The PDK used here is ASAP7 with modified .lib files: the timing, capacitance and power values were changed, while the .lef, .gds and wire RC files are unchanged. All results below are for the modified .lib, and differ from what the original PDK gives.

File: src/rtl/keypad_matrix_scanner_if.sv
// Keypad matrix scanner interface: row drive, column sense and decoded key outputs.
interface keypad_matrix_scanner_if;
    logic [3:0] row;
    logic [3:0] col;
    logic       key_valid;
    logic [3:0] key_code;
    logic       key_down;

    // Scanner side drives the rows and key outputs; keypad side drives the columns.
    modport master (
        output row,
        output key_valid,
        output key_code,
        output key_down,
        input  col
    );

    modport slave (
        input  row,
        input  key_valid,
        input  key_code,
        input  key_down,
        output col
    );
endinterface

File: src/rtl/keypad_matrix_scanner.sv
// 4x4 active-low matrix keypad scanner with tick-paced scanning and press/release debounce.
module keypad_matrix_scanner #(
    parameter int unsigned TICK_DIV   = 1000000,
    parameter int unsigned DEBOUNCE_N = 2
) (
    input  logic                           clk,
    input  logic                           rst,
    keypad_matrix_scanner_if.master        kp_io
);
    localparam int unsigned     CntW     = $clog2(TICK_DIV);
    localparam logic [CntW-1:0] TickLast = CntW'(TICK_DIV - 1);
    localparam logic [3:0]      DebLast  = 4'(DEBOUNCE_N);

    typedef enum logic [1:0] {StScan, StDebounce, StPressed, StRelease} state_e;

    logic [CntW-1:0] tick_cnt_q;
    logic            tick;
    logic [3:0]      col_meta_q;
    logic [3:0]      col_s_q;
    state_e          state_q;
    logic [1:0]      row_idx_q;
    logic [1:0]      col_idx_q;
    logic [3:0]      row_q;
    logic [3:0]      deb_cnt_q;
    logic [3:0]      deb_cnt_inc;
    logic            key_valid_q;
    logic [3:0]      key_code_q;
    logic            key_down_q;
    logic [1:0]      col_sel;
    logic            col_low;

    // Free-running scan step divider; tick marks the last cycle of each step.
    always_ff @(posedge clk or negedge rst) begin
        if (!rst) begin
            tick_cnt_q <= '0;
        end else if (tick) begin
            tick_cnt_q <= '0;
        end else begin
            tick_cnt_q <= tick_cnt_q + CntW'(1);
        end
    end

    assign tick = (tick_cnt_q == TickLast);

    // Two-flop synchronizer for the asynchronous column inputs; idle level is all high.
    always_ff @(posedge clk or negedge rst) begin
        if (!rst) begin
            col_meta_q <= 4'hF;
            col_s_q    <= 4'hF;
        end else begin
            col_meta_q <= kp_io.col;
            col_s_q    <= col_meta_q;
        end
    end

    // Priority encoder: lowest-index low column wins.
    always_comb begin
        col_sel = 2'd0;
        for (int i = 3; i >= 0; i--) begin
            if (!col_s_q[i]) begin
                col_sel = 2'(i);
            end
        end
    end

    assign col_low     = ~col_s_q[col_idx_q];
    assign deb_cnt_inc = deb_cnt_q + 4'd1;

    // Scan/debounce FSM with registered row drive and key outputs; only moves on ticks.
    always_ff @(posedge clk or negedge rst) begin
        if (!rst) begin
            state_q     <= StScan;
            row_idx_q   <= 2'd0;
            row_q       <= 4'b1110;
            col_idx_q   <= 2'd0;
            deb_cnt_q   <= 4'd0;
            key_valid_q <= 1'b0;
            key_code_q  <= 4'd0;
            key_down_q  <= 1'b0;
        end else begin
            key_valid_q <= 1'b0;
            if (tick) begin
                unique case (state_q)
                    StScan: begin
                        if (col_s_q == 4'hF) begin
                            row_idx_q <= row_idx_q + 2'd1;
                            row_q     <= {row_q[2:0], row_q[3]};
                        end else begin
                            col_idx_q <= col_sel;
                            deb_cnt_q <= 4'd1;
                            state_q   <= StDebounce;
                        end
                    end
                    StDebounce: begin
                        if (col_low) begin
                            deb_cnt_q <= deb_cnt_inc;
                            if (deb_cnt_inc == DebLast) begin
                                state_q     <= StPressed;
                                key_code_q  <= {row_idx_q, col_idx_q};
                                key_valid_q <= 1'b1;
                                key_down_q  <= 1'b1;
                            end
                        end else begin
                            // Bounce: drop the candidate silently and keep scanning.
                            state_q   <= StScan;
                            row_idx_q <= row_idx_q + 2'd1;
                            row_q     <= {row_q[2:0], row_q[3]};
                        end
                    end
                    StPressed: begin
                        if (!col_low) begin
                            deb_cnt_q <= 4'd1;
                            state_q   <= StRelease;
                        end
                    end
                    StRelease: begin
                        if (!col_low) begin
                            deb_cnt_q <= deb_cnt_inc;
                            if (deb_cnt_inc == DebLast) begin
                                key_down_q <= 1'b0;
                                state_q    <= StScan;
                                row_idx_q  <= row_idx_q + 2'd1;
                                row_q      <= {row_q[2:0], row_q[3]};
                            end
                        end else begin
                            // Release glitch: key is still held, no new event.
                            state_q <= StPressed;
                        end
                    end
                    default: state_q <= StScan;
                endcase
            end
        end
    end

    assign kp_io.row       = row_q;
    assign kp_io.key_valid = key_valid_q;
    assign kp_io.key_code  = key_code_q;
    assign kp_io.key_down  = key_down_q;
endmodule

File: src/flat_wrapper.sv
// flat-port wrapper written by rule: the top's interface ports become plain ports
module keypad_matrix_scanner_flat 
#(
    parameter int unsigned TICK_DIV   = 1000000,
    parameter int unsigned DEBOUNCE_N = 2
)
  (clk, rst, kp_io_row, kp_io_key_valid, kp_io_key_code, kp_io_key_down, kp_io_col);
  keypad_matrix_scanner_if kp_io_i ();
  input  logic clk;
  input  logic rst;
  output wire logic [$bits(kp_io_i.row)-1:0] kp_io_row;
  output wire logic [$bits(kp_io_i.key_valid)-1:0] kp_io_key_valid;
  output wire logic [$bits(kp_io_i.key_code)-1:0] kp_io_key_code;
  output wire logic [$bits(kp_io_i.key_down)-1:0] kp_io_key_down;
  input wire logic [$bits(kp_io_i.col)-1:0] kp_io_col;
  assign kp_io_row = kp_io_i.row;
  assign kp_io_key_valid = kp_io_i.key_valid;
  assign kp_io_key_code = kp_io_i.key_code;
  assign kp_io_key_down = kp_io_i.key_down;
  assign kp_io_i.col = kp_io_col;
  keypad_matrix_scanner #(.TICK_DIV(TICK_DIV), .DEBOUNCE_N(DEBOUNCE_N)) u_core (.clk(clk), .rst(rst), .kp_io(kp_io_i));
endmodule
File: config.mk
export PLATFORM = asap7
export DESIGN_NAME = keypad_matrix_scanner_flat
export DESIGN_NICKNAME = d
export VERILOG_FILES = /design/src/rtl/keypad_matrix_scanner_if.sv /design/src/rtl/keypad_matrix_scanner.sv /design/src/flat_wrapper.sv
export SDC_FILE = /design/constraint.sdc
export NUM_CORES = 1
export LEC_CHECK = 0
export ABC_AREA = 0
export BC_NLDM_LIB_FILES = /design/modified/asap7sc7p5t_AO_RVT_FF_nldm_211120.lib /design/modified/asap7sc7p5t_INVBUF_RVT_FF_nldm_220122.lib /design/modified/asap7sc7p5t_OA_RVT_FF_nldm_211120.lib /design/modified/asap7sc7p5t_SIMPLE_RVT_FF_nldm_211120.lib /design/modified/asap7sc7p5t_SEQ_RVT_FF_nldm_220123.lib
export BUFFER_PORTS_ARGS = -buffer_cell BUFx2_ASAP7_75t_R
export CAP_MARGIN = 10
export CORE_MARGIN = 2
export CORE_UTILIZATION = 65
export CORNER = BC
export CTS_CLUSTER_DIAMETER = 5
export CTS_CLUSTER_SIZE = 14
export DETAILED_ROUTE_END_ITERATION = 8
export PLACE_DENSITY = 0.94
export SLEW_MARGIN = 20
export SYNTH_ARGS = -nofsm -noshare
export SYNTH_HDL_FRONTEND = slang
export SYNTH_SLANG_ARGS = --single-unit
File: constraint.sdc
# times in ps, capacitances in fF
create_clock -name clk -period 340 [get_ports clk]
set_clock_uncertainty 20 [all_clocks]
set_input_delay 68 -clock clk [delete_from_list [all_inputs] [get_ports clk]]
set_output_delay 68 -clock clk [all_outputs]
set_load 2 [all_outputs]
File: asap7_excerpts/config.mk
# Some lines of asap7/config.mk
# The design's config.mk overrides what is set with ?=.
export DONT_USE_CELLS          = *x1p*_ASAP7* *xp*_ASAP7*
export DONT_USE_CELLS          += SDF* ICG*
export IO_PLACER_H             ?= M4
export IO_PLACER_V             ?= M5
export PLACE_DENSITY ?= 0.60
export MIN_ROUTING_LAYER       ?= M2
export MIN_CLK_ROUTING_LAYER   ?= M4
export MAX_ROUTING_LAYER       ?= M7
File: asap7_excerpts/tech.lef
# Some lines of asap7/lef/asap7_tech_1x_201209.lef
LAYER M1
  TYPE ROUTING ;
  DIRECTION VERTICAL ;
  PITCH 0.036 ;
  WIDTH 0.018 ;
END M1
LAYER M2
  TYPE ROUTING ;
  DIRECTION HORIZONTAL ;
  WIDTH 0.018 ;
  PITCH 0.045 0.036 ;
END M2
LAYER M3
  TYPE ROUTING ;
  DIRECTION VERTICAL ;
  PITCH 0.036 ;
  WIDTH 0.018 ;
END M3
LAYER M4
  TYPE ROUTING ;
  DIRECTION HORIZONTAL ;
  PITCH 0.048 ;
  WIDTH 0.024 ;
END M4
LAYER M5
  TYPE ROUTING ;
  DIRECTION VERTICAL ;
  PITCH 0.048 ;
  WIDTH 0.024 ;
END M5
LAYER M6
  TYPE ROUTING ;
  DIRECTION HORIZONTAL ;
  PITCH 0.064 ;
  WIDTH 0.032 ;
END M6
LAYER M7
  TYPE ROUTING ;
  DIRECTION VERTICAL ;
  PITCH 0.064 ;
  WIDTH 0.032 ;
  TYPE ROUTING ;
  DIRECTION VERTICAL ;
END M7
# Some lines of asap7/lef/asap7sc7p5t_28_R_1x_220121a.lef
SITE asap7sc7p5t
  CLASS CORE ;
  SIZE 0.054 BY 0.270 ;
END asap7sc7p5t
File: asap7_excerpts/setRC.tcl
# Some lines of asap7/setRC.tcl
# Resistance in kohm and capacitance in fF, per um of wire. Final timing uses extracted values instead.
set_layer_rc -layer M2 -resistance 4.62311E-02 -capacitance 1.84542E-01
set_layer_rc -layer M3 -resistance 3.63251E-02 -capacitance 1.53955E-01
set_layer_rc -layer M4 -resistance 2.03083E-02 -capacitance 1.89434E-01
set_layer_rc -layer M5 -resistance 1.93005E-02 -capacitance 1.71593E-01
set_layer_rc -layer M6 -resistance 1.18619E-02 -capacitance 1.76146E-01
set_layer_rc -layer M7 -resistance 1.25311E-02 -capacitance 1.47030E-01
set_wire_rc -signal -resistance 3.23151E-02 -capacitance 1.73323E-01
set_wire_rc -clock -resistance 5.13971E-02 -capacitance 1.44549E-01
File: asap7_excerpts/modified/cells.lib
/* Modified .lib (not the original ASAP7 values) */
/* An excerpt, not the whole library; the values are the modified ones that the flow read. Cells:
   for some kinds of gate, the type with the most instances after synthesis of run 1. Some cells of
   the worst setup path after layout of run 1 are included. Delay tables are given for some arcs of
   that path, cut to the rows and columns near its slews and loads. Where several tables fit an
   arc's edges, the slowest sets its delay; tables that set no delay on this path are left out. The
   other tables are samples, cut to their first index points. Units and nominal conditions, the same
   in each file, are given once. Other cells, attributes and tables are omitted. */
/* /design/modified/asap7sc7p5t_AO_RVT_FF_nldm_211120.lib (modified) */
library (asap7sc7p5t_AO_RVT_FF_nldm_211120) {
  delay_model : table_lookup;
  capacitive_load_unit (1,ff);
  leakage_power_unit : "1pW";
  time_unit : "1ps";
  voltage_unit : "1V";
  nom_voltage : 0.77;
  lu_table_template (delay_template_7x7_x1) {
    variable_1 : input_net_transition;
    variable_2 : total_output_net_capacitance;
  }
  cell (AO21x1_ASAP7_75t_R) {
    area : 0.08748;
    leakage_power () {
      value : 84.4756;
    }
    pin (Y) {
      direction : output;
      function : "(A1 * A2) + (B)";
    }
    pin (A1) {
      direction : input;
      capacitance : 0.558007;
    }
    pin (A2) {
      direction : input;
      capacitance : 0.570756;
    }
    pin (B) {
      direction : input;
      capacitance : 0.571017;
    }
  }
  cell (AO221x1_ASAP7_75t_R) {
    area : 0.1458;
    pin (Y) {
      direction : output;
      function : "(A1 * A2) + (B1 * B2) + (C)";
      timing () {
        related_pin : "A2";
        timing_sense : positive_unate;
        timing_type : combinational;
        when : "(A1 * B1 * !B2 * !C)";
        cell_fall (delay_template_7x7_x1) {
          index_1 ("10, 20");
          index_2 ("0.72, 1.44, 2.88");
          values ( \
            "19.9233, 22.2391, 26.0736", \
            "21.554, 23.8673, 27.6968" \
          );
        }
      }
    }
    pin (A1) {
      direction : input;
      capacitance : 0.471958;
    }
    pin (A2) {
      direction : input;
      capacitance : 0.441191;
    }
    pin (B1) {
      direction : input;
      capacitance : 0.513392;
    }
    pin (B2) {
      direction : input;
      capacitance : 0.483827;
    }
    pin (C) {
      direction : input;
      capacitance : 0.480971;
    }
  }
}
/* /design/modified/asap7sc7p5t_INVBUF_RVT_FF_nldm_220122.lib (modified) */
library (asap7sc7p5t_INVBUF_RVT_FF_nldm_211120) {
  lu_table_template (delay_template_7x7_x1) {
    variable_1 : input_net_transition;
    variable_2 : total_output_net_capacitance;
  }
  power_lut_template (power_template_7x7_x1) {
    variable_1 : input_transition_time;
    variable_2 : total_output_net_capacitance;
  }
  cell (BUFx2_ASAP7_75t_R) {
    area : 0.0729;
    leakage_power () {
      value : 124.379;
    }
    pin (Y) {
      direction : output;
      function : "A";
      timing () {
        related_pin : "A";
        timing_sense : positive_unate;
        timing_type : combinational;
        cell_rise (delay_template_7x7_x1) {
          index_1 ("5, 10");
          index_2 ("1.44, 2.88, 5.76");
          values ( \
            "8.59811, 10.1477, 12.8954", \
            "9.63125, 11.1769, 13.9263" \
          );
        }
      }
    }
    pin (A) {
      direction : input;
      capacitance : 0.773236;
    }
  }
  cell (INVx1_ASAP7_75t_R) {
    area : 0.04374;
    leakage_power () {
      value : 50.8813;
    }
    pin (Y) {
      direction : output;
      function : "!A";
      timing () {
        related_pin : "A";
        timing_sense : negative_unate;
        timing_type : combinational;
        cell_rise (delay_template_7x7_x1) {
          index_1 ("5, 10, 20");
          index_2 ("0.72, 1.44, 2.88");
          values ( \
            "3.75808, 5.18704, 7.98518", \
            "4.82754, 6.40386, 9.18939", \
            "6.34103, 8.43486, 11.7342" \
          );
        }
      }
      internal_power () {
        related_pin : "A";
        rise_power (power_template_7x7_x1) {
          index_1 ("5, 10");
          index_2 ("0.72, 1.44");
          values ( \
            "0.143625, 0.14792", \
            "0.138286, 0.140871" \
          );
        }
      }
    }
    pin (A) {
      direction : input;
      capacitance : 0.861482;
    }
  }
}
/* /design/modified/asap7sc7p5t_OA_RVT_FF_nldm_211120.lib (modified) */
library (asap7sc7p5t_OA_RVT_FF_nldm_211120) {
  lu_table_template (delay_template_7x7_x1) {
    variable_1 : input_net_transition;
    variable_2 : total_output_net_capacitance;
  }
  cell (OA21x2_ASAP7_75t_R) {
    area : 0.10206;
    leakage_power () {
      value : 111.289;
    }
    pin (Y) {
      direction : output;
      function : "(A1 * B) + (A2 * B)";
      timing () {
        related_pin : "A1";
        timing_sense : positive_unate;
        timing_type : combinational;
        cell_rise (delay_template_7x7_x1) {
          index_1 ("5, 10, 20");
          index_2 ("1.44, 2.88");
          values ( \
            "13.5709, 15.7666", \
            "14.839, 17.0352", \
            "17.2702, 19.4438" \
          );
        }
      }
    }
    pin (A1) {
      direction : input;
      capacitance : 0.612173;
    }
    pin (A2) {
      direction : input;
      capacitance : 0.642005;
    }
    pin (B) {
      direction : input;
      capacitance : 0.629958;
    }
  }
}
/* /design/modified/asap7sc7p5t_SIMPLE_RVT_FF_nldm_211120.lib (modified) */
library (asap7sc7p5t_SIMPLE_RVT_FF_nldm_250407) {
  lu_table_template (delay_template_7x7) {
    variable_1 : input_net_transition;
    variable_2 : total_output_net_capacitance;
  }
  power_lut_template (power_template_7x7) {
    variable_1 : input_transition_time;
    variable_2 : total_output_net_capacitance;
  }
  cell (AND2x2_ASAP7_75t_R) {
    area : 0.08748;
    cell_leakage_power : 117.892;
    leakage_power () {
      value : 117.892;
    }
    pin (Y) {
      direction : output;
      function : "(A * B)";
      timing () {
        related_pin : "A";
        timing_sense : positive_unate;
        timing_type : combinational;
        cell_rise (delay_template_7x7) {
          index_1 ("5, 10");
          index_2 ("1.44, 2.88, 5.76");
          values ( \
            "11.1414, 13.0492, 16.3401", \
            "11.8851, 13.791, 17.0776" \
          );
        }
      }
    }
    pin (A) {
      direction : input;
      capacitance : 0.576838;
    }
    pin (B) {
      direction : input;
      capacitance : 0.588551;
    }
  }
  cell (NAND2x1_ASAP7_75t_R) {
    area : 0.08748;
    cell_leakage_power : 56.9578;
    leakage_power () {
      value : 56.9578;
    }
    pin (Y) {
      direction : output;
      function : "(!A) + (!B)";
      timing () {
        related_pin : "A";
        timing_sense : negative_unate;
        timing_type : combinational;
        cell_rise (delay_template_7x7) {
          index_1 ("5, 10, 20");
          index_2 ("0.72, 1.44, 2.88");
          values ( \
            "5.81621, 7.3179, 10.237", \
            "7.04549, 8.55615, 11.4951", \
            "9.22072, 11.0182, 14.073" \
          );
        }
      }
    }
    pin (A) {
      direction : input;
      capacitance : 1.01424;
    }
    pin (B) {
      direction : input;
      capacitance : 1.01572;
    }
  }
  cell (NOR2x1_ASAP7_75t_R) {
    area : 0.08748;
    cell_leakage_power : 46.7904;
    leakage_power () {
      value : 46.7904;
    }
    pin (Y) {
      direction : output;
      function : "(!A * !B)";
      timing () {
        related_pin : "A";
        timing_sense : negative_unate;
        timing_type : combinational;
        cell_rise (delay_template_7x7) {
          index_1 ("5, 10");
          index_2 ("0.72, 1.44");
          values ( \
            "4.87375, 6.23068", \
            "5.74918, 7.14942" \
          );
        }
      }
    }
    pin (A) {
      direction : input;
      capacitance : 1.20928;
    }
    pin (B) {
      direction : input;
      capacitance : 1.22565;
    }
  }
  cell (OR3x1_ASAP7_75t_R) {
    area : 0.08748;
    pin (Y) {
      direction : output;
      function : "(A) + (B) + (C)";
      timing () {
        related_pin : "C";
        timing_sense : positive_unate;
        timing_type : combinational;
        cell_fall (delay_template_7x7) {
          index_1 ("20, 40, 80");
          index_2 ("0.72, 1.44");
          values ( \
            "17.8682, 19.9116", \
            "19.909, 22.0199", \
            "23.095, 25.2922" \
          );
        }
      }
    }
    pin (A) {
      direction : input;
      capacitance : 0.653695;
    }
    pin (B) {
      direction : input;
      capacitance : 0.613187;
    }
    pin (C) {
      direction : input;
      capacitance : 0.646268;
    }
  }
  cell (OR4x1_ASAP7_75t_R) {
    area : 0.10206;
    cell_leakage_power : 66.9243;
    leakage_power () {
      value : 66.9243;
    }
    pin (Y) {
      direction : output;
      function : "(A) + (B) + (C) + (D)";
      timing () {
        related_pin : "D";
        timing_sense : positive_unate;
        timing_type : combinational;
        cell_fall (delay_template_7x7) {
          index_1 ("5, 10, 20");
          index_2 ("5.76, 11.52");
          values ( \
            "32.7886, 44.0829", \
            "33.4183, 44.7122", \
            "34.6179, 45.9244" \
          );
        }
      }
      internal_power () {
        related_pin : "D";
        rise_power (power_template_7x7) {
          index_1 ("5, 10");
          index_2 ("0.72, 1.44, 2.88");
          values ( \
            "0.399729, 0.412744, 0.424627", \
            "0.396266, 0.409496, 0.420435" \
          );
        }
      }
    }
    pin (A) {
      direction : input;
      capacitance : 0.65693;
    }
    pin (B) {
      direction : input;
      capacitance : 0.613645;
    }
    pin (C) {
      direction : input;
      capacitance : 0.612334;
    }
    pin (D) {
      direction : input;
      capacitance : 0.630443;
    }
  }
  cell (OR5x1_ASAP7_75t_R) {
    area : 0.11664;
    pin (Y) {
      direction : output;
      function : "(A) + (B) + (C) + (D) + (E)";
      timing () {
        related_pin : "E";
        timing_sense : positive_unate;
        timing_type : combinational;
        cell_fall (delay_template_7x7) {
          index_1 ("10, 20, 40, 80");
          index_2 ("5.76, 11.52");
          values ( \
            "39.3345, 51.1205", \
            "40.4841, 52.2706", \
            "42.4276, 54.2204", \
            "45.1362, 57.073" \
          );
        }
      }
    }
    pin (A) {
      direction : input;
      capacitance : 0.56734;
    }
    pin (B) {
      direction : input;
      capacitance : 0.522478;
    }
    pin (C) {
      direction : input;
      capacitance : 0.520474;
    }
    pin (D) {
      direction : input;
      capacitance : 0.52088;
    }
    pin (E) {
      direction : input;
      capacitance : 0.561649;
    }
  }
  cell (TIEHIx1_ASAP7_75t_R) {
    area : 0.04374;
    cell_leakage_power : 1.17619;
    leakage_power () {
      value : 1.17619;
    }
    pin (H) {
      direction : output;
      function : "1";
    }
  }
  cell (XNOR2x2_ASAP7_75t_R) {
    area : 0.16038;
    cell_leakage_power : 137.385;
    leakage_power () {
      value : 137.385;
    }
    pin (Y) {
      direction : output;
      function : "(A * B) + (!A * !B)";
      timing () {
        related_pin : "A";
        timing_sense : non_unate;
        timing_type : combinational;
        cell_rise (delay_template_7x7) {
          index_1 ("5, 10, 20");
          index_2 ("1.44, 2.88, 5.76");
          values ( \
            "13.4779, 14.9518, 17.5978", \
            "14.229, 15.7063, 18.3496", \
            "15.5434, 17.0188, 19.669" \
          );
        }
      }
    }
    pin (A) {
      direction : input;
      capacitance : 1.41773;
    }
    pin (B) {
      direction : input;
      capacitance : 1.32879;
    }
  }
}
/* /design/modified/asap7sc7p5t_SEQ_RVT_FF_nldm_220123.lib (modified) */
library (asap7sc7p5t_SEQ_RVT_FF_nldm_220123) {
  lu_table_template (delay_template_7x7) {
    variable_1 : input_net_transition;
    variable_2 : total_output_net_capacitance;
  }
  power_lut_template (passive_power_template_7x1) {
    variable_1 : input_transition_time;
  }
  cell (DFFASRHQNx1_ASAP7_75t_R) {
    area : 0.37908;
    leakage_power () {
      value : 236.432;
    }
    pin (QN) {
      direction : output;
      function : "IQN";
      timing () {
        related_pin : "CLK";
        timing_sense : non_unate;
        timing_type : rising_edge;
        cell_fall (delay_template_7x7) {
          index_1 ("10, 20, 40, 80");
          index_2 ("1.44, 2.88, 5.76");
          values ( \
            "40.7186, 46.8457, 56.1872", \
            "43.4307, 49.5661, 58.9081", \
            "47.4531, 53.5796, 62.9291", \
            "52.796, 58.926, 68.2713" \
          );
        }
      }
    }
    pin (CLK) {
      direction : input;
      capacitance : 0.513215;
      internal_power () {
        when : "(!D * !RESETN * !SETN * !QN)";
        rise_power (passive_power_template_7x1) {
          index_1 ("5, 10, 20");
          values ( \
            "0.37464, 0.369219, 0.363969" \
          );
        }
      }
    }
    pin (D) {
      direction : input;
      capacitance : 0.635898;
    }
    pin (RESETN) {
      direction : input;
      capacitance : 0.818967;
    }
    pin (SETN) {
      direction : input;
      capacitance : 1.18775;
    }
    ff (IQN,IQNN) {
      clear : "!SETN";
      clocked_on : "CLK";
      next_state : "!D";
      preset : "!RESETN";
    }
  }
}
The following results are with the modified .lib, not the original.
# After elaboration in Yosys (flattened, before gate mapping)

Cells that the tools add are included.

Order comparisons: 1
Bitwise logic cells: 2
Reduce and logical (&&, ||, !) cells: 9
Muxes and demuxes: 38
Add/sub/neg operators: 3
Equal/unequal tests: 16

Operators with widths:

| operator                                                               | number |
|---|---|
| 4-bit 2-to-1 mux                                                       | 8 |
| 2-bit 2-to-1 mux                                                       | 14 |
| 20-bit by 1-bit adder with 20-bit output (second input constant)       | 1 |
| 20-bit equality test (second input constant)                           | 1 |
| 20-bit 2-to-1 mux                                                      | 1 |
| 4-bit case mux with 4 select lines                                     | 1 |
| 2-bit by 1-bit != test with 1-bit output (second input constant)       | 6 |
| 4-bit case mux with 3 select lines                                     | 1 |
| 6-bit AND reduction                                                    | 2 |
| 5-bit AND reduction                                                    | 2 |
| 1-bit 2-to-1 mux                                                       | 9 |
| 2-bit case mux with 4 select lines                                     | 1 |
| 2-bit case mux with 3 select lines                                     | 1 |
| 4-bit by 1-bit adder with 4-bit output (second input constant)         | 1 |
| 2-bit equality test (second input constant)                            | 2 |
| 4-bit by 2-bit equality test with 1-bit output (second input constant) | 1 |
| 4-bit equality test (second input constant)                            | 1 |
| 2-bit != test (second input constant)                                  | 2 |
| 4-bit AND reduction                                                    | 1 |
| 2-bit by 3-bit < comparator with 1-bit output (second input constant)  | 1 |
| 3-bit by 1-bit != test with 1-bit output (second input constant)       | 1 |
| 3-bit != test (second input constant)                                  | 1 |
| 3-bit AND reduction                                                    | 1 |
| 3-bit nonzero test                                                     | 1 |
| 7 further kinds                                                        | 8 |

Output and inout bits: 10
Flip-flop bits (word level): 48
Word-level logic and storage cells: 80
Input bits: 6

# Logic depth before layout (Yosys ltp)

Gate-level depths: netlist of run 1.

Depth after elaboration: 6
Depth in mapped cells: 7
Depth with buffers taken out: 5

# Worst setup path before layout of run 1

Ideal clock, no wire load.

Path kind: register to register
Start: register u_core.tick_cnt_q[0]
End: register u_core.col_idx_q[1]
Setup time: 14.9 ps
Period minus slack after synthesis: 215.1 ps
Buffers on the path: 2
Required time: 305.1 ps
Data arrival time: 180.3 ps
Path slack: 124.9 ps
Cell stages (with the launch flop): 8
Cell sequence: DFFASRHQNx1 -> OR5x1 -> BUFx3 -> OR3x1 -> OR4x1 -> BUFx2 -> OR5x1 -> OAI21x1

Cells in the longest elaborated chain, start to end: 2

Ends and longest elaborated chain:

| what                          | line                        | RTL |
|---|---|---|
| from (decl)                   | keypad_matrix_scanner.sv:16 | `logic [CntW-1:0] tick_cnt_q;` |
| from (signal assigned)        | keypad_matrix_scanner.sv:39 | `tick_cnt_q <= tick_cnt_q + CntW'(1);` |
| 20-bit equality test          | keypad_matrix_scanner.sv:43 | `assign tick = (tick_cnt_q == TickLast);` |
| 3-bit AND reduction (no line) | --                          |  |
| to (signal assigned)          | keypad_matrix_scanner.sv:89 | `col_idx_q <= col_sel;` |
| to (decl)                     | keypad_matrix_scanner.sv:22 | `logic [1:0] col_idx_q;` |

No other way between the ends.
A chain may end at the register's enable or synchronous reset.

# Worst setup path after layout of run 1

Start: register u_core.tick_cnt_q[0]
End: register u_core.deb_cnt_q[3]

Cells in the longest elaborated chain, start to end: 2

Ends and longest elaborated chain:

| what                          | line                         | RTL |
|---|---|---|
| 20-bit equality test          | keypad_matrix_scanner.sv:43  |  |
| 5-bit AND reduction (no line) | --                           |  |
| to (signal assigned)          | keypad_matrix_scanner.sv:96  | `deb_cnt_q <= deb_cnt_inc;` |
| to (signal assigned)          | keypad_matrix_scanner.sv:118 | `deb_cnt_q <= deb_cnt_inc;` |
| to (decl)                     | keypad_matrix_scanner.sv:24  | `logic [3:0] deb_cnt_q;` |

No other way between the ends.

# Use of the excerpt's cells after synthesis of run 1

Cells by type:

| cell type                     | number | area (um^2) |
|---|---|---|
| DFFASRHQNx1                   | 48     | 18.196 |
| INVx1                         | 38     | 1.662 |
| OR4x1                         | 15     | 1.531 |
| NOR2x1                        | 13     | 1.137 |
| OA21x2                        | 11     | 1.123 |
| AO21x1                        | 9      | 0.787 |
| OR3x1                         | 9      | 0.787 |
| XNOR2x2                       | 8      | 1.283 |
| NAND2x1                       | 8      | 0.700 |
| AND2x2                        | 7      | 0.612 |
| OR5x1                         | 6      | 0.700 |
| BUFx2                         | 5      | 0.364 |
| AO221x1                       | 4      | 0.583 |
| TIEHIx1                       | 1      | 0.044 |
| types not in the excerpt (17) | 60     | 8.121 |
| total                         | 242    | 37.631 |

# Cell delays on the worst setup path of the routed design of run 1

With extracted wires. A load is pins plus wire; the timer also models wire resistance, so a delay can differ from the table's value at that load.

Path kind: register to register
Launch clock arrival: 28.8 ps

Arcs:

| cell type   | pins      | transitions  | input wire delay (ps) | input slew (ps) | fanout | load (fF) | arc delay (ps) | output arrival (ps) |
|---|---|---|---|---|---|---|---|---|
| DFFASRHQNx1 | CLK to QN | rise to fall | 0.0                   | 22.7            | 5      | 4.98      | 56.6           | 85.4 |
| OR5x1       | E to Y    | fall to fall | 0.7                   | 38.0            | 6      | 5.80      | 41.6           | 127.7 |
| OR3x1       | C to Y    | fall to fall | 1.2                   | 31.3            | 1      | 0.87      | 19.4           | 148.3 |
| OR4x1       | D to Y    | fall to fall | 0.1                   | 7.9             | 13     | 11.47     | 43.0           | 191.4 |
| OR4x1       | A to Y    | fall to fall | 0.3                   | 53.1            | 4      | 2.92      | 32.2           | 224.0 |
| AO221x1     | A2 to Y   | fall to fall | 0.5                   | 17.9            | 1      | 0.79      | 21.4           | 245.9 |

Data arrival time: 246.0 ps
Required time: 347.0 ps
Path slack: 101.0 ps

The following results are with the modified .lib, not the original.
==> summary.md, run 1 <==
| Metric | Value |
|---|---|
| Ys flop type | `DFFASRHQNx1` |
| Max-cap violations | `0` |
| Outcome | `finished, final reports clean` |
| IO Port Bufs | `15` |
| Min cycle time layout | `239.0 ps` |
| 1st-iter DRT viols | `69` |
| Worst hold path class | `flip-flop to flip-flop` |
| Inserted Clock Buffers | `5` |
| RSZ-0062 raised after global routing | `false` |
| Sequential area share after synthesis | `48.35%` |
| Antenna fix cells | `0` |
| Routed wl M4 | `70 µm` |
| Final std cells w/o fill | `360` |
| Area grow syn2layout | `12.94%` |
| Synth unique cells | `31` |
| Routability Congestion | `0.5745` |
| Final Hold Viols | `0` |
| Share of the synthesized area in the top cell type | `48.35%` |
| Chip width | `11.61 µm` |
| Share of cells above drive strength 1 | `24.84%` |
| Cell Area, Placed | `41.90 µm²` |
| Cts hold-fix bufs | `0` |
| Crit Path Class | `flip-flop to flip-flop` |
| Total GRT Usage | `5.730%` |
| Critical R2R Launch | `u_core.tick_cnt_q[0]$_DFF_PN0_` |
| Synth warn | `1` |
| Top sig layer | `M5` |
| Die area | `134.7 µm²` |
| Leakage | `21.38 nW` |
| Worst EP arrival | `246 ps` |
| Starting Density | `68.77%` |
| P per Cell Area | `6295 nW/µm²` |
| Global-route wire length before repair | `1040 µm` |
| Setup bufs post-CTS | `0` |
| Max clock buf depth | `2` |
| CP Launch Point | `u_core.tick_cnt_q[0]$_DFF_PN0_` |
| Core ar. | `54.72 µm²` |
| Clock-pin transition on the worst setup and hold timing paths | `24 ps` |
| Largest cells by area after synthesis | `DFFASRHQNx1 48%, INVx1 4.4%, AO211x2 4.3%` |
| VDD IR max | `0.002475 V` |
| Fin crit share | `70.30%` |
| Total number of vias | `2457` |
| Largest area contributor in the netlist | `DFFASRHQNx1` |
| Largest net degree at the start of global routing | `49` |
| Rel. slew slack | `62.94%` |
| Placed cell count | `352` |
| Vias per cell | `6.825` |
| Max Fclk | `4.184 GHz` |
| Die Y | `11.61 µm` |
| Slew @ Worst Pin | `118.6 ps` |
| HPWL after DPL | `469.1 µm` |
| Hold_sp | `u_core.col_meta_q[0]$_DFF_PN1_` |
| Avg WL per Cell | `1.758 µm` |
| Root Driver | `BUFx2` |
| CTS tree | `built` |
| M2 wire length | `227 µm` |
| Crit-path max FO | `13` |
| M3 wire len | `327 µm` |
| Fill cell count | `233` |
| Post-CTS sizing | `0` |
| Max Slew Vio Count | `0` |
| Pre-antenna DRT Iters | `4` |
| Number of H-tree levels | `2` |
| Clock sinks | `48` |
| Final setup vio count | `0` |
| Nets | `311` |
| Total gr overflow | `0` |
| DRT Wirelength | `633 µm` |
| Vias in the first global route | `2210` |
| Setup TNS | `0 ps` |
| Row count | `27` |
| Yosys reg bits | `48` |
| Final ANT Viol Nets | `0` |
| CP required | `347 ps` |
| Final core utilization | `77.67%` |
| Power Total | `0.2675 mW` |
| Fraction of registers with async set/reset | `100.0%` |
| CP Launch Type | `flip-flop` |
| CP Capture Type | `flip-flop` |
| I/O Pins | `16` |
| Gate Count Post-Synth | `242` |
| DRC Markers | `0` |
| Synth Area per Inst | `0.1555 µm²` |
| Cell Area, Synth | `37.63 µm²` |
| Finished Cell Area | `42.50 µm²` |
| Later-pin clock latency in the skew report | `30 ps` |
==> worst paths after layout <==
check	depth (start not counted)	slack [ps]	to
worst max register to register	5	101	u_core.deb_cnt_q[3]$_DFFE_PN0P_
worst max-delay path	5	101	u_core.deb_cnt_q[3]$_DFFE_PN0P_
worst min register to register	1	9	u_core.col_s_q[0]$_DFF_PN1_
max in group asynchronous	1	214	u_core.col_meta_q[3]$_DFF_PN1_
worst min-delay path	1	9	u_core.col_s_q[0]$_DFF_PN1_
min in group asynchronous	1	29	u_core.deb_cnt_q[0]$_DFFE_PN0P_
==> cell families after synthesis <==
logic type	Yosys count	share of synthesized area (%)
DFF	48	48.35
buffers and inverters	44	5.618
and+or+nand+nor	85	22.28
other	1	0.1162
AOI/OAI and AO/OA	50	17.67
xor gates and xnor gates	14	5.967
==> Yosys cell counts, types with 6 or more instances <==
cell type	count
XNOR2x2	8
OA21x2	11
INVx1	38
AO21x1	9
OR3x1	9
XOR2x2	6
AND2x2	7
OR4x1	15
NOR2x1	13
AO211x2	7
DFFASRHQNx1	48
AND3x1	7
OR5x1	6
NAND2x1	8
==> layout by cell type, fill, tap and decap left out, drive strengths merged, types with 8 or more instances in the layout <==
cell type	instances
OR4	17
XNOR2	8
AO21	9
TIEHI	48
INV	40
BUF	21
OR3	12
NAND2	8
OA21	11
DFFASRHQN	48
NOR2	13
==> worst max-delay path, stage by stage, from the launching register on <==
cell and delay (ps):
DFFASRHQNx1 57, OR5x1 42, OR3x1 19, OR4x1 43, OR4x1 32, AO221x1 21
==> flip-flops by register name, summed over array words and instances, names as in the netlist <==
name                    count
u_core.tick_cnt_q          20
u_core.state_q              2
u_core.kp_io.key_valid      1
u_core.kp_io.key_code       4
u_core.kp_io.key_down       1
u_core.kp_io.row            4
u_core.col_idx_q            2
u_core.deb_cnt_q            4
u_core.col_s_q              4
u_core.col_meta_q           4
u_core.row_idx_q            2
==> report_power, final <==
group | switching (mW) | internal (mW) | total (mW)
Sequential | 0.00180 | 0.144 | 0.146
Combinational | 0.0133 | 0.00372 | 0.0170
Clock | 0.0751 | 0.0296 | 0.105
Total | 0.0901 | 0.177 | 0.268
==> per-layer routing <==
layer | up-vias | global-route usage (%)
M2 | 1373 | 12.43
M1 | 920 | -
M3 | 150 | 11.99
M4 | 14 | 2.436
M5 | 0 | 0.9647
M6 | 0 | 0
M7 | - | 0
==> stage by stage <==
stage	setup WS (ps)	hold WS, ps
after floorplan	124.9	9.086
after global placement	107.5	9.200
after detailed placement	103.8	9.584
after CTS	99.80	9.642
after global routing	96.67	8.786
final	101.0	9.280
==> area by class of cell <==
type                    count  area (µm²)  area share (%)
clock inverters             2      0.1604          0.3774
multi-input cells         149       17.28           40.65
tie cells                  48       2.100           4.940
repair buffers             15       1.094           2.573
well taps                  54       1.575           3.705
clock buffers               6      0.4374           1.029
flip-flops and latches     48       18.20           42.81
inverters                  38       1.662           3.911
No activity file was read; power rests on OpenSTA's default activity.
==> run 2: changes to the inputs <==
- CORE_UTILIZATION: 65 -> 55
- PLACE_DENSITY: 0.94 -> 0.86
- clock period: 340 -> 205 ps (I/O delays scaled with it)
The following results are with the modified .lib, not the original.
==> run 2 against run 1 <==
Net effect:
- sequential power is 65% higher
- first-iteration DRC count increased by 33%
- the flow now finishes with violations (setup timing)
- sequential cell count unchanged
- final area increased by 11%
- critical endpoint is now u_core.deb_cnt_q[1]$_DFFE_PN0P_
- critical path depth did not move
- clock power grew 150%
- wire length up 5.1%
- hold slack worse by 7.2 ps
- power increased by 100%
- cell count rose by 14%
- die area grew 12%
==> summary.md, run 2 (same netlist as run 1, synthesis figures left out) <==
| Metric | Value |
|---|---|
| Crit-path max cell delay | `46 ps (was 57 ps)` |
| I/O Pins | `16 (unchanged)` |
| Clock-pin transition on the worst setup and hold timing paths | `24 ps (about the same)` |
| Core ar. | `66.48 µm² (was 54.72 µm²)` |
| Final std cells w/o fill | `411 (was 360)` |
| CTS tree | `built (unchanged)` |
| R2R setup slack | `-2 ps (was 101 ps)` |
| Fin crit share | `100.8% (was 70.30%)` |
| Largest delay share family, worst path | `simple AND/OR/NAND/NOR gates (unchanged)` |
| Clock sinks | `48 (unchanged)` |
| Later-pin clock latency in the skew report | `29 ps (was 30 ps)` |
| Most frequent cells in the layout | `48 x DFFASRHQNx1, 48 x TIEHIx1, 38 x INVx1 (unchanged)` |
| CP Launch Point | `u_core.tick_cnt_q[0]$_DFF_PN0_ (unchanged)` |
| Area grow syn2layout | `25.11% (was 12.94%)` |
| P per Cell Area | `11440 nW/µm² (was 6295 nW/µm²)` |
| Number of H-tree levels | `2 (unchanged)` |
| Share of cells above drive strength 1 | `35.33% (was 24.84%)` |
| Min cycle time layout | `206.7 ps (was 239.0 ps)` |
| Max Fclk | `4.838 GHz (was 4.184 GHz)` |
| 1st-iter DRT viols | `92 (was 69)` |
| Leakage | `29.76 nW (was 21.38 nW)` |
| CP Depth | `5 (unchanged)` |
| Nets | `356 (was 311)` |
| Vias per cell | `6.448 (was 6.825)` |
| Setup TNS | `-4.580 ps (was 0 ps)` |
| DRT Wirelength | `665 µm (was 633 µm)` |
| R2R cell count | `5 (unchanged)` |
| Max clock buf depth | `2 (unchanged)` |
| M3 wire len | `349 µm (was 327 µm)` |
| Final Hold Viols | `0 (unchanged)` |
| Failing checks | `setup timing` |
| Crit-path max FO | `7 (was 13)` |
| VDD IR max | `0.004580 V (was 0.002475 V)` |
| M2 wire length | `231 µm (was 227 µm)` |
| Finished Cell Area | `47.08 µm² (was 42.50 µm²)` |
| CP Capture Type | `flip-flop (unchanged)` |
| DP Worst Slack | `-1.170 ps (was 103.8 ps)` |
| Root Driver | `BUFx2 (unchanged)` |
| Routability Congestion | `0.5803 (was 0.5745)` |
| Antenna fix cells | `0 (unchanged)` |
| IO Port Bufs | `15 (unchanged)` |
| Buf/Inv on CP | `0 (unchanged)` |
| Global-route wire length before repair | `1120 µm (was 1040 µm)` |
| Chip width | `12.27 µm (was 11.61 µm)` |
| Critical path's slowest cell | `DFFASRHQNx1 (unchanged)` |
| Biggest register | `u_core.tick_cnt_q (unchanged)` |
| Worst path cell trace | `OR5x2 > OR3x1 > OR4x2 > OR4x1 > AO221x1 (was OR5x1 > OR3x1 > OR4x1 > OR4x1 > AO221x1)` |
| RSZ-0062 raised after global routing | `true (was false)` |
| Starting Density | `56.60% (was 68.77%)` |
| Row count | `30 (was 27)` |
| Fill cell count | `306 (was 233)` |
| Vias in the first global route | `2517 (was 2210)` |
| Setup ws final | `-1.715 ps (was 101.0 ps)` |
| Max-cap violations | `0 (unchanged)` |
| Placed cell count | `387 (was 352)` |
| Max Slew Vio Count | `0 (unchanged)` |
| Total GRT Usage | `5.528% (was 5.730%)` |
| CP required | `211 ps (was 347 ps)` |
| Largest net degree at the start of global routing | `34 (was 49)` |
| FF-to-FF End | `u_core.deb_cnt_q[1]$_DFFE_PN0P_ (was u_core.deb_cnt_q[3]$_DFFE_PN0P_)` |
| Die Y | `12.27 µm (was 11.61 µm)` |
| HPWL after DPL | `500.9 µm (was 469.1 µm)` |
| Final setup vio count | `3 (was 0)` |
| Avg WL per Cell | `1.618 µm (was 1.758 µm)` |
| Power Total | `0.5384 mW (was 0.2675 mW)` |
| Outcome | `finished with violations (was finished, final reports clean)` |
| Critical R2R Launch | `u_core.tick_cnt_q[0]$_DFF_PN0_ (unchanged)` |
| Worst EP arrival | `212 ps (was 246 ps)` |
| Final core utilization | `70.81% (was 77.67%)` |
| Crit Path Class | `flip-flop to flip-flop (unchanged)` |
| Inserted Clock Buffers | `5 (unchanged)` |
| Max reg flops | `20 (unchanged)` |
| Cell Area, Placed | `44.61 µm² (was 41.90 µm²)` |
| Crit path capture | `u_core.deb_cnt_q[1]$_DFFE_PN0P_ (was u_core.deb_cnt_q[3]$_DFFE_PN0P_)` |
| Worst hold path class | `input port to flip-flop (was flip-flop to flip-flop)` |
| Total number of vias | `2650 (was 2457)` |
| Rel. slew slack | `70.45% (was 62.94%)` |
| WHS | `2.045 ps (was 9.280 ps)` |
| CP Launch Type | `flip-flop (unchanged)` |
| Routed wl M4 | `76 µm (was 70 µm)` |
| Slew @ Worst Pin | `94.55 ps (was 118.6 ps)` |
| Pre-antenna DRT Iters | `4 (unchanged)` |
| Total gr overflow | `0 (unchanged)` |
| Final ANT Viol Nets | `0 (unchanged)` |
| DRC Markers | `0 (unchanged)` |
| Die area | `150.6 µm² (was 134.7 µm²)` |
[run 2: changes by cell type in the layout (fill, tap and decap cells not counted), sizes merged]
| cell | change |
|---|---|
| BUF | +47 |
| INV | -2 |
[run 2: power by group]
group / internal, mW / switching [mW]
clock: 0.136 / 0.124
combinational: 0.0124 / 0.0248
sequential: 0.239 / 0.00244
total: 0.388 / 0.151
[run 2: how the worst min path moves through the flow]
stage                                         startpoint                        endpoint  slack [ps]  cells past startpoint
after floorplan                                      rst  u_core.col_meta_q[0]$_DFF_PN1_          -4                      0
after global placement    u_core.col_meta_q[0]$_DFF_PN1_     u_core.col_s_q[0]$_DFF_PN1_           9                      1
after detailed placement  u_core.col_meta_q[3]$_DFF_PN1_     u_core.col_s_q[3]$_DFF_PN1_          10                      1
after CTS                                   kp_io_col[3]  u_core.col_meta_q[3]$_DFF_PN1_         0.8                      3
after global routing                        kp_io_col[2]  u_core.col_meta_q[2]$_DFF_PN1_         0.3                      3
final                                       kp_io_col[2]  u_core.col_meta_q[2]$_DFF_PN1_           2                      3
[run 2: tightest hold or removal path, cell delays in order]
cell	delay, ps
BUFx2	7
BUFx2	8
BUFx2	8
[run 2: area by class of cell]
class	count	area, µm²	share of cell area [%]
inverters	38	1.662	3.531
multi-input cells	149	17.44	37.04
clock buffers	8	1.035	2.199
flip-flops and latches	48	18.20	38.65
well taps	60	1.750	3.716
tie cells	48	2.100	4.460
repair buffers	60	4.899	10.41
[run 2: metal layers]
metal	part of all wire, %	track usage, %	up-vias
M2	35	11.88	1465
M4	11	1.904	10
M7	0	0	-
M6	0	0	0
M5	1.4	1.003	0
M1	-	-	1009
M3	52	11.93	166
[run 2: timing repair]
action / 4_1_cts / 5_1_grt
pin swaps: 0 / 2
hold buffers: 9 / 4
resized for setup: 3 / 1
setup endpoints to repair: 9 / 15
endpoints found under the hold margin: 15 / 4
setup buffers: 1 / 2
==> run 3: changes to the inputs <==
- CORE_MARGIN: 2 -> 0.75
The following results are with the modified .lib, not the original.
==> run 3 against run 2 <==
Net effect:
- the flow still finishes with violations (setup timing)
- final area is 1.1% lower
- sequential power hardly changed
- power is 15% lower
- worst setup slack better by 1.0 ps
- sequential share of layout area is 0.45 points higher
- combinational power hardly changed
- critical path type unchanged
==> summary.md, run 3 (same netlist as run 1, synthesis figures left out) <==
| Metric | Value |
|---|---|
| Outcome | `finished with violations (unchanged)` |
| Failing checks | `setup timing (unchanged)` |
| Area of the multi-input gates | `17.31 µm² (was 17.44 µm²)` |
| Global-route wire length before repair | `1094 µm (was 1120 µm)` |
| IO Port Bufs | `15 (unchanged)` |
| I/O Pins | `16 (unchanged)` |
| R2R setup slack | `-0.7 ps (was -2 ps)` |
| Chip width | `9.771 µm (was 12.27 µm)` |
| Fill cell count | `334 (was 306)` |
| VDD IR max | `0.002846 V (was 0.004580 V)` |
| Largest net degree at the start of global routing | `34 (unchanged)` |
| Die Y | `9.771 µm (was 12.27 µm)` |
| Core ar. | `66.92 µm² (was 66.48 µm²)` |
| FF-to-FF End | `u_core.deb_cnt_q[1]$_DFFE_PN0P_ (unchanged)` |
| Max Fclk | `4.862 GHz (was 4.838 GHz)` |
| Root Driver | `BUFx2 (unchanged)` |
| Most frequent cells in the layout | `48 x DFFASRHQNx1, 48 x TIEHIx1, 38 x INVx1 (unchanged)` |
| Final Hold Viols | `0 (unchanged)` |
| Area grow syn2layout | `23.67% (was 25.11%)` |
| Clock sinks | `48 (unchanged)` |
| HPWL after DPL | `481.9 µm (was 500.9 µm)` |
| Vias per cell | `6.453 (was 6.448)` |
| Clock-pin transition on the worst setup and hold timing paths | `22 ps (was 24 ps)` |
| Fin crit share | `100.3% (was 100.8%)` |
| P per Cell Area | `9848 nW/µm² (was 11440 nW/µm²)` |
| Antenna fix cells | `0 (unchanged)` |
| Setup TNS | `-1.052 ps (was -4.580 ps)` |
| Buf/Inv on CP | `0 (unchanged)` |
| Avg WL per Cell | `1.586 µm (was 1.618 µm)` |
| Final setup vio count | `3 (unchanged)` |
| Nets | `356 (unchanged)` |
| Total gr overflow | `0 (unchanged)` |
| Total GRT Usage | `8.654% (was 5.528%)` |
| Final core utilization | `69.54% (was 70.81%)` |
| Crit path capture | `u_core.deb_cnt_q[1]$_DFFE_PN0P_ (unchanged)` |
| Final ANT Viol Nets | `0 (unchanged)` |
| Worst EP arrival | `211 ps (was 212 ps)` |
| Rel. slew slack | `70.42% (was 70.45%)` |
| Power Total | `0.4583 mW (was 0.5384 mW)` |
| Finished Cell Area | `46.54 µm² (was 47.08 µm²)` |
| Biggest register | `u_core.tick_cnt_q (unchanged)` |
| Routability Congestion | `0.5888 (was 0.5803)` |
| DRT Wirelength | `652 µm (was 665 µm)` |
| CP Capture Type | `flip-flop (unchanged)` |
| Critical R2R Launch | `u_core.tick_cnt_q[4]$_DFF_PN0_ (was u_core.tick_cnt_q[0]$_DFF_PN0_)` |
| Later-pin clock latency in the skew report | `30 ps (was 29 ps)` |
| CP Launch Type | `flip-flop (unchanged)` |
| WHS | `5.052 ps (was 2.045 ps)` |
| Die area | `95.47 µm² (was 150.6 µm²)` |
| CTS tree | `built (unchanged)` |
| Critical path's slowest cell | `DFFASRHQNx1 (unchanged)` |
| Min cycle time layout | `205.7 ps (was 206.7 ps)` |
| Final std cells w/o fill | `411 (unchanged)` |
| Starting Density | `56.23% (was 56.60%)` |
| FF/Latch Area | `18.20 µm² (unchanged)` |
| Share of cells above drive strength 1 | `35.04% (was 35.33%)` |
| Largest delay share family, worst path | `simple AND/OR/NAND/NOR gates (unchanged)` |
| Crit-path max FO | `7 (unchanged)` |
| Pre-antenna DRT Iters | `3 (was 4)` |
| Max clock buf depth | `2 (unchanged)` |
| Max reg flops | `20 (unchanged)` |
| Total number of vias | `2652 (was 2650)` |
| CP Launch Point | `u_core.tick_cnt_q[4]$_DFF_PN0_ (was u_core.tick_cnt_q[0]$_DFF_PN0_)` |
| Crit-path max cell delay | `45 ps (was 46 ps)` |
| Number of H-tree levels | `2 (unchanged)` |
| Vias in the first global route | `2510 (was 2517)` |
| Worst path cell trace | `OR5x2 > OR3x1 > OR4x2 > OR4x1 > AO221x1 (unchanged)` |
| CP Depth | `5 (unchanged)` |
| Cell Area, Placed | `44.61 µm² (unchanged)` |
| R2R cell count | `5 (unchanged)` |
| Slew @ Worst Pin | `94.65 ps (was 94.55 ps)` |
| Worst hold path class | `input port to asynchronous set/reset pin (was input port to flip-flop)` |
| Row count | `30 (unchanged)` |
| Crit Path Class | `flip-flop to flip-flop (unchanged)` |
| Setup ws final | `-0.6655 ps (was -1.715 ps)` |
| CP required | `210 ps (was 211 ps)` |
| Placed cell count | `387 (unchanged)` |
| Leakage | `29.02 nW (was 29.76 nW)` |
| RSZ-0062 raised after global routing | `true (unchanged)` |
| DP Worst Slack | `-0.4079 ps (was -1.170 ps)` |
| Inserted Clock Buffers | `5 (unchanged)` |
| DRC Markers | `0 (unchanged)` |
| 1st-iter DRT viols | `58 (was 92)` |
| Max Slew Vio Count | `0 (unchanged)` |
| Max-cap violations | `0 (unchanged)` |
==> run 3: cell count changes in the layout (fill, tap and decap cells not counted) <==
cell	before	now
BUFx4f	1	0
BUFx24	1	0
BUFx2	33	34
INVx3	0	1
NOR3x2	1	0
NOR3x1	1	2
==> run 3: worst min-delay path by stage <==
stage	start	to	cells after the start
final	rst	u_core.tick_cnt_q[9]$_DFF_PN0_	2
after global routing	rst	u_core.tick_cnt_q[9]$_DFF_PN0_	2
after CTS	kp_io_col[2]	u_core.col_meta_q[2]$_DFF_PN1_	3
after detailed placement	u_core.col_meta_q[0]$_DFF_PN1_	u_core.col_s_q[0]$_DFF_PN1_	1
after global placement	u_core.col_meta_q[0]$_DFF_PN1_	u_core.col_s_q[0]$_DFF_PN1_	1
after floorplan	rst	u_core.col_meta_q[0]$_DFF_PN1_	0
==> run 3: what timing repair did <==
item / 4_1_cts / 5_1_grt
hold endpoints to repair: 7 / 4
hold buffers: 9 / 4
pin swaps: 1 / 3
gates resized for setup: 2 / 1
setup endpoints to repair: 8 / 8
setup buffers: 2 / 1
==> run 3: where the power goes <==
group / switching, mW / total, mW / internal, mW
sequential: 0.00252 / 0.242 / 0.239
clock: 0.118 / 0.179 / 0.0616
combinational: 0.0250 / 0.0373 / 0.0124
==> run 3: worst register-to-register path, stage delays in order (launching register included) <==
cell and delay [ps]:
DFFASRHQNx1 45, OR5x2 36, OR3x1 18, OR4x2 33
OR4x1 28, AO221x1 22
==> run 3: final cells by class <==
type	count	share of cell area, %
clock inverters	1	0.1566
multi-input cells	149	37.19
tie cells	48	4.511
flip-flops and latches	48	39.10
well taps	60	3.759
repair buffers	60	10.53
clock buffers	7	1.190
inverters	38	3.571
==> run 3: per-layer routing <==
| metal | share of wire, % | wire [µm] | global-route usage (%) | vias up |
|---|---|---|---|---|
| M7 | 0 | 0 | 0 | - |
| M6 | 0 | 0 | 0 | 0 |
| M5 | 1.2 | 8 | 2.060 | 0 |
| M4 | 11 | 69 | 2.474 | 12 |
| M3 | 53 | 348 | 18.53 | 159 |
| M2 | 35 | 226 | 19.05 | 1471 |
| M1 | - | - | - | 1010 |
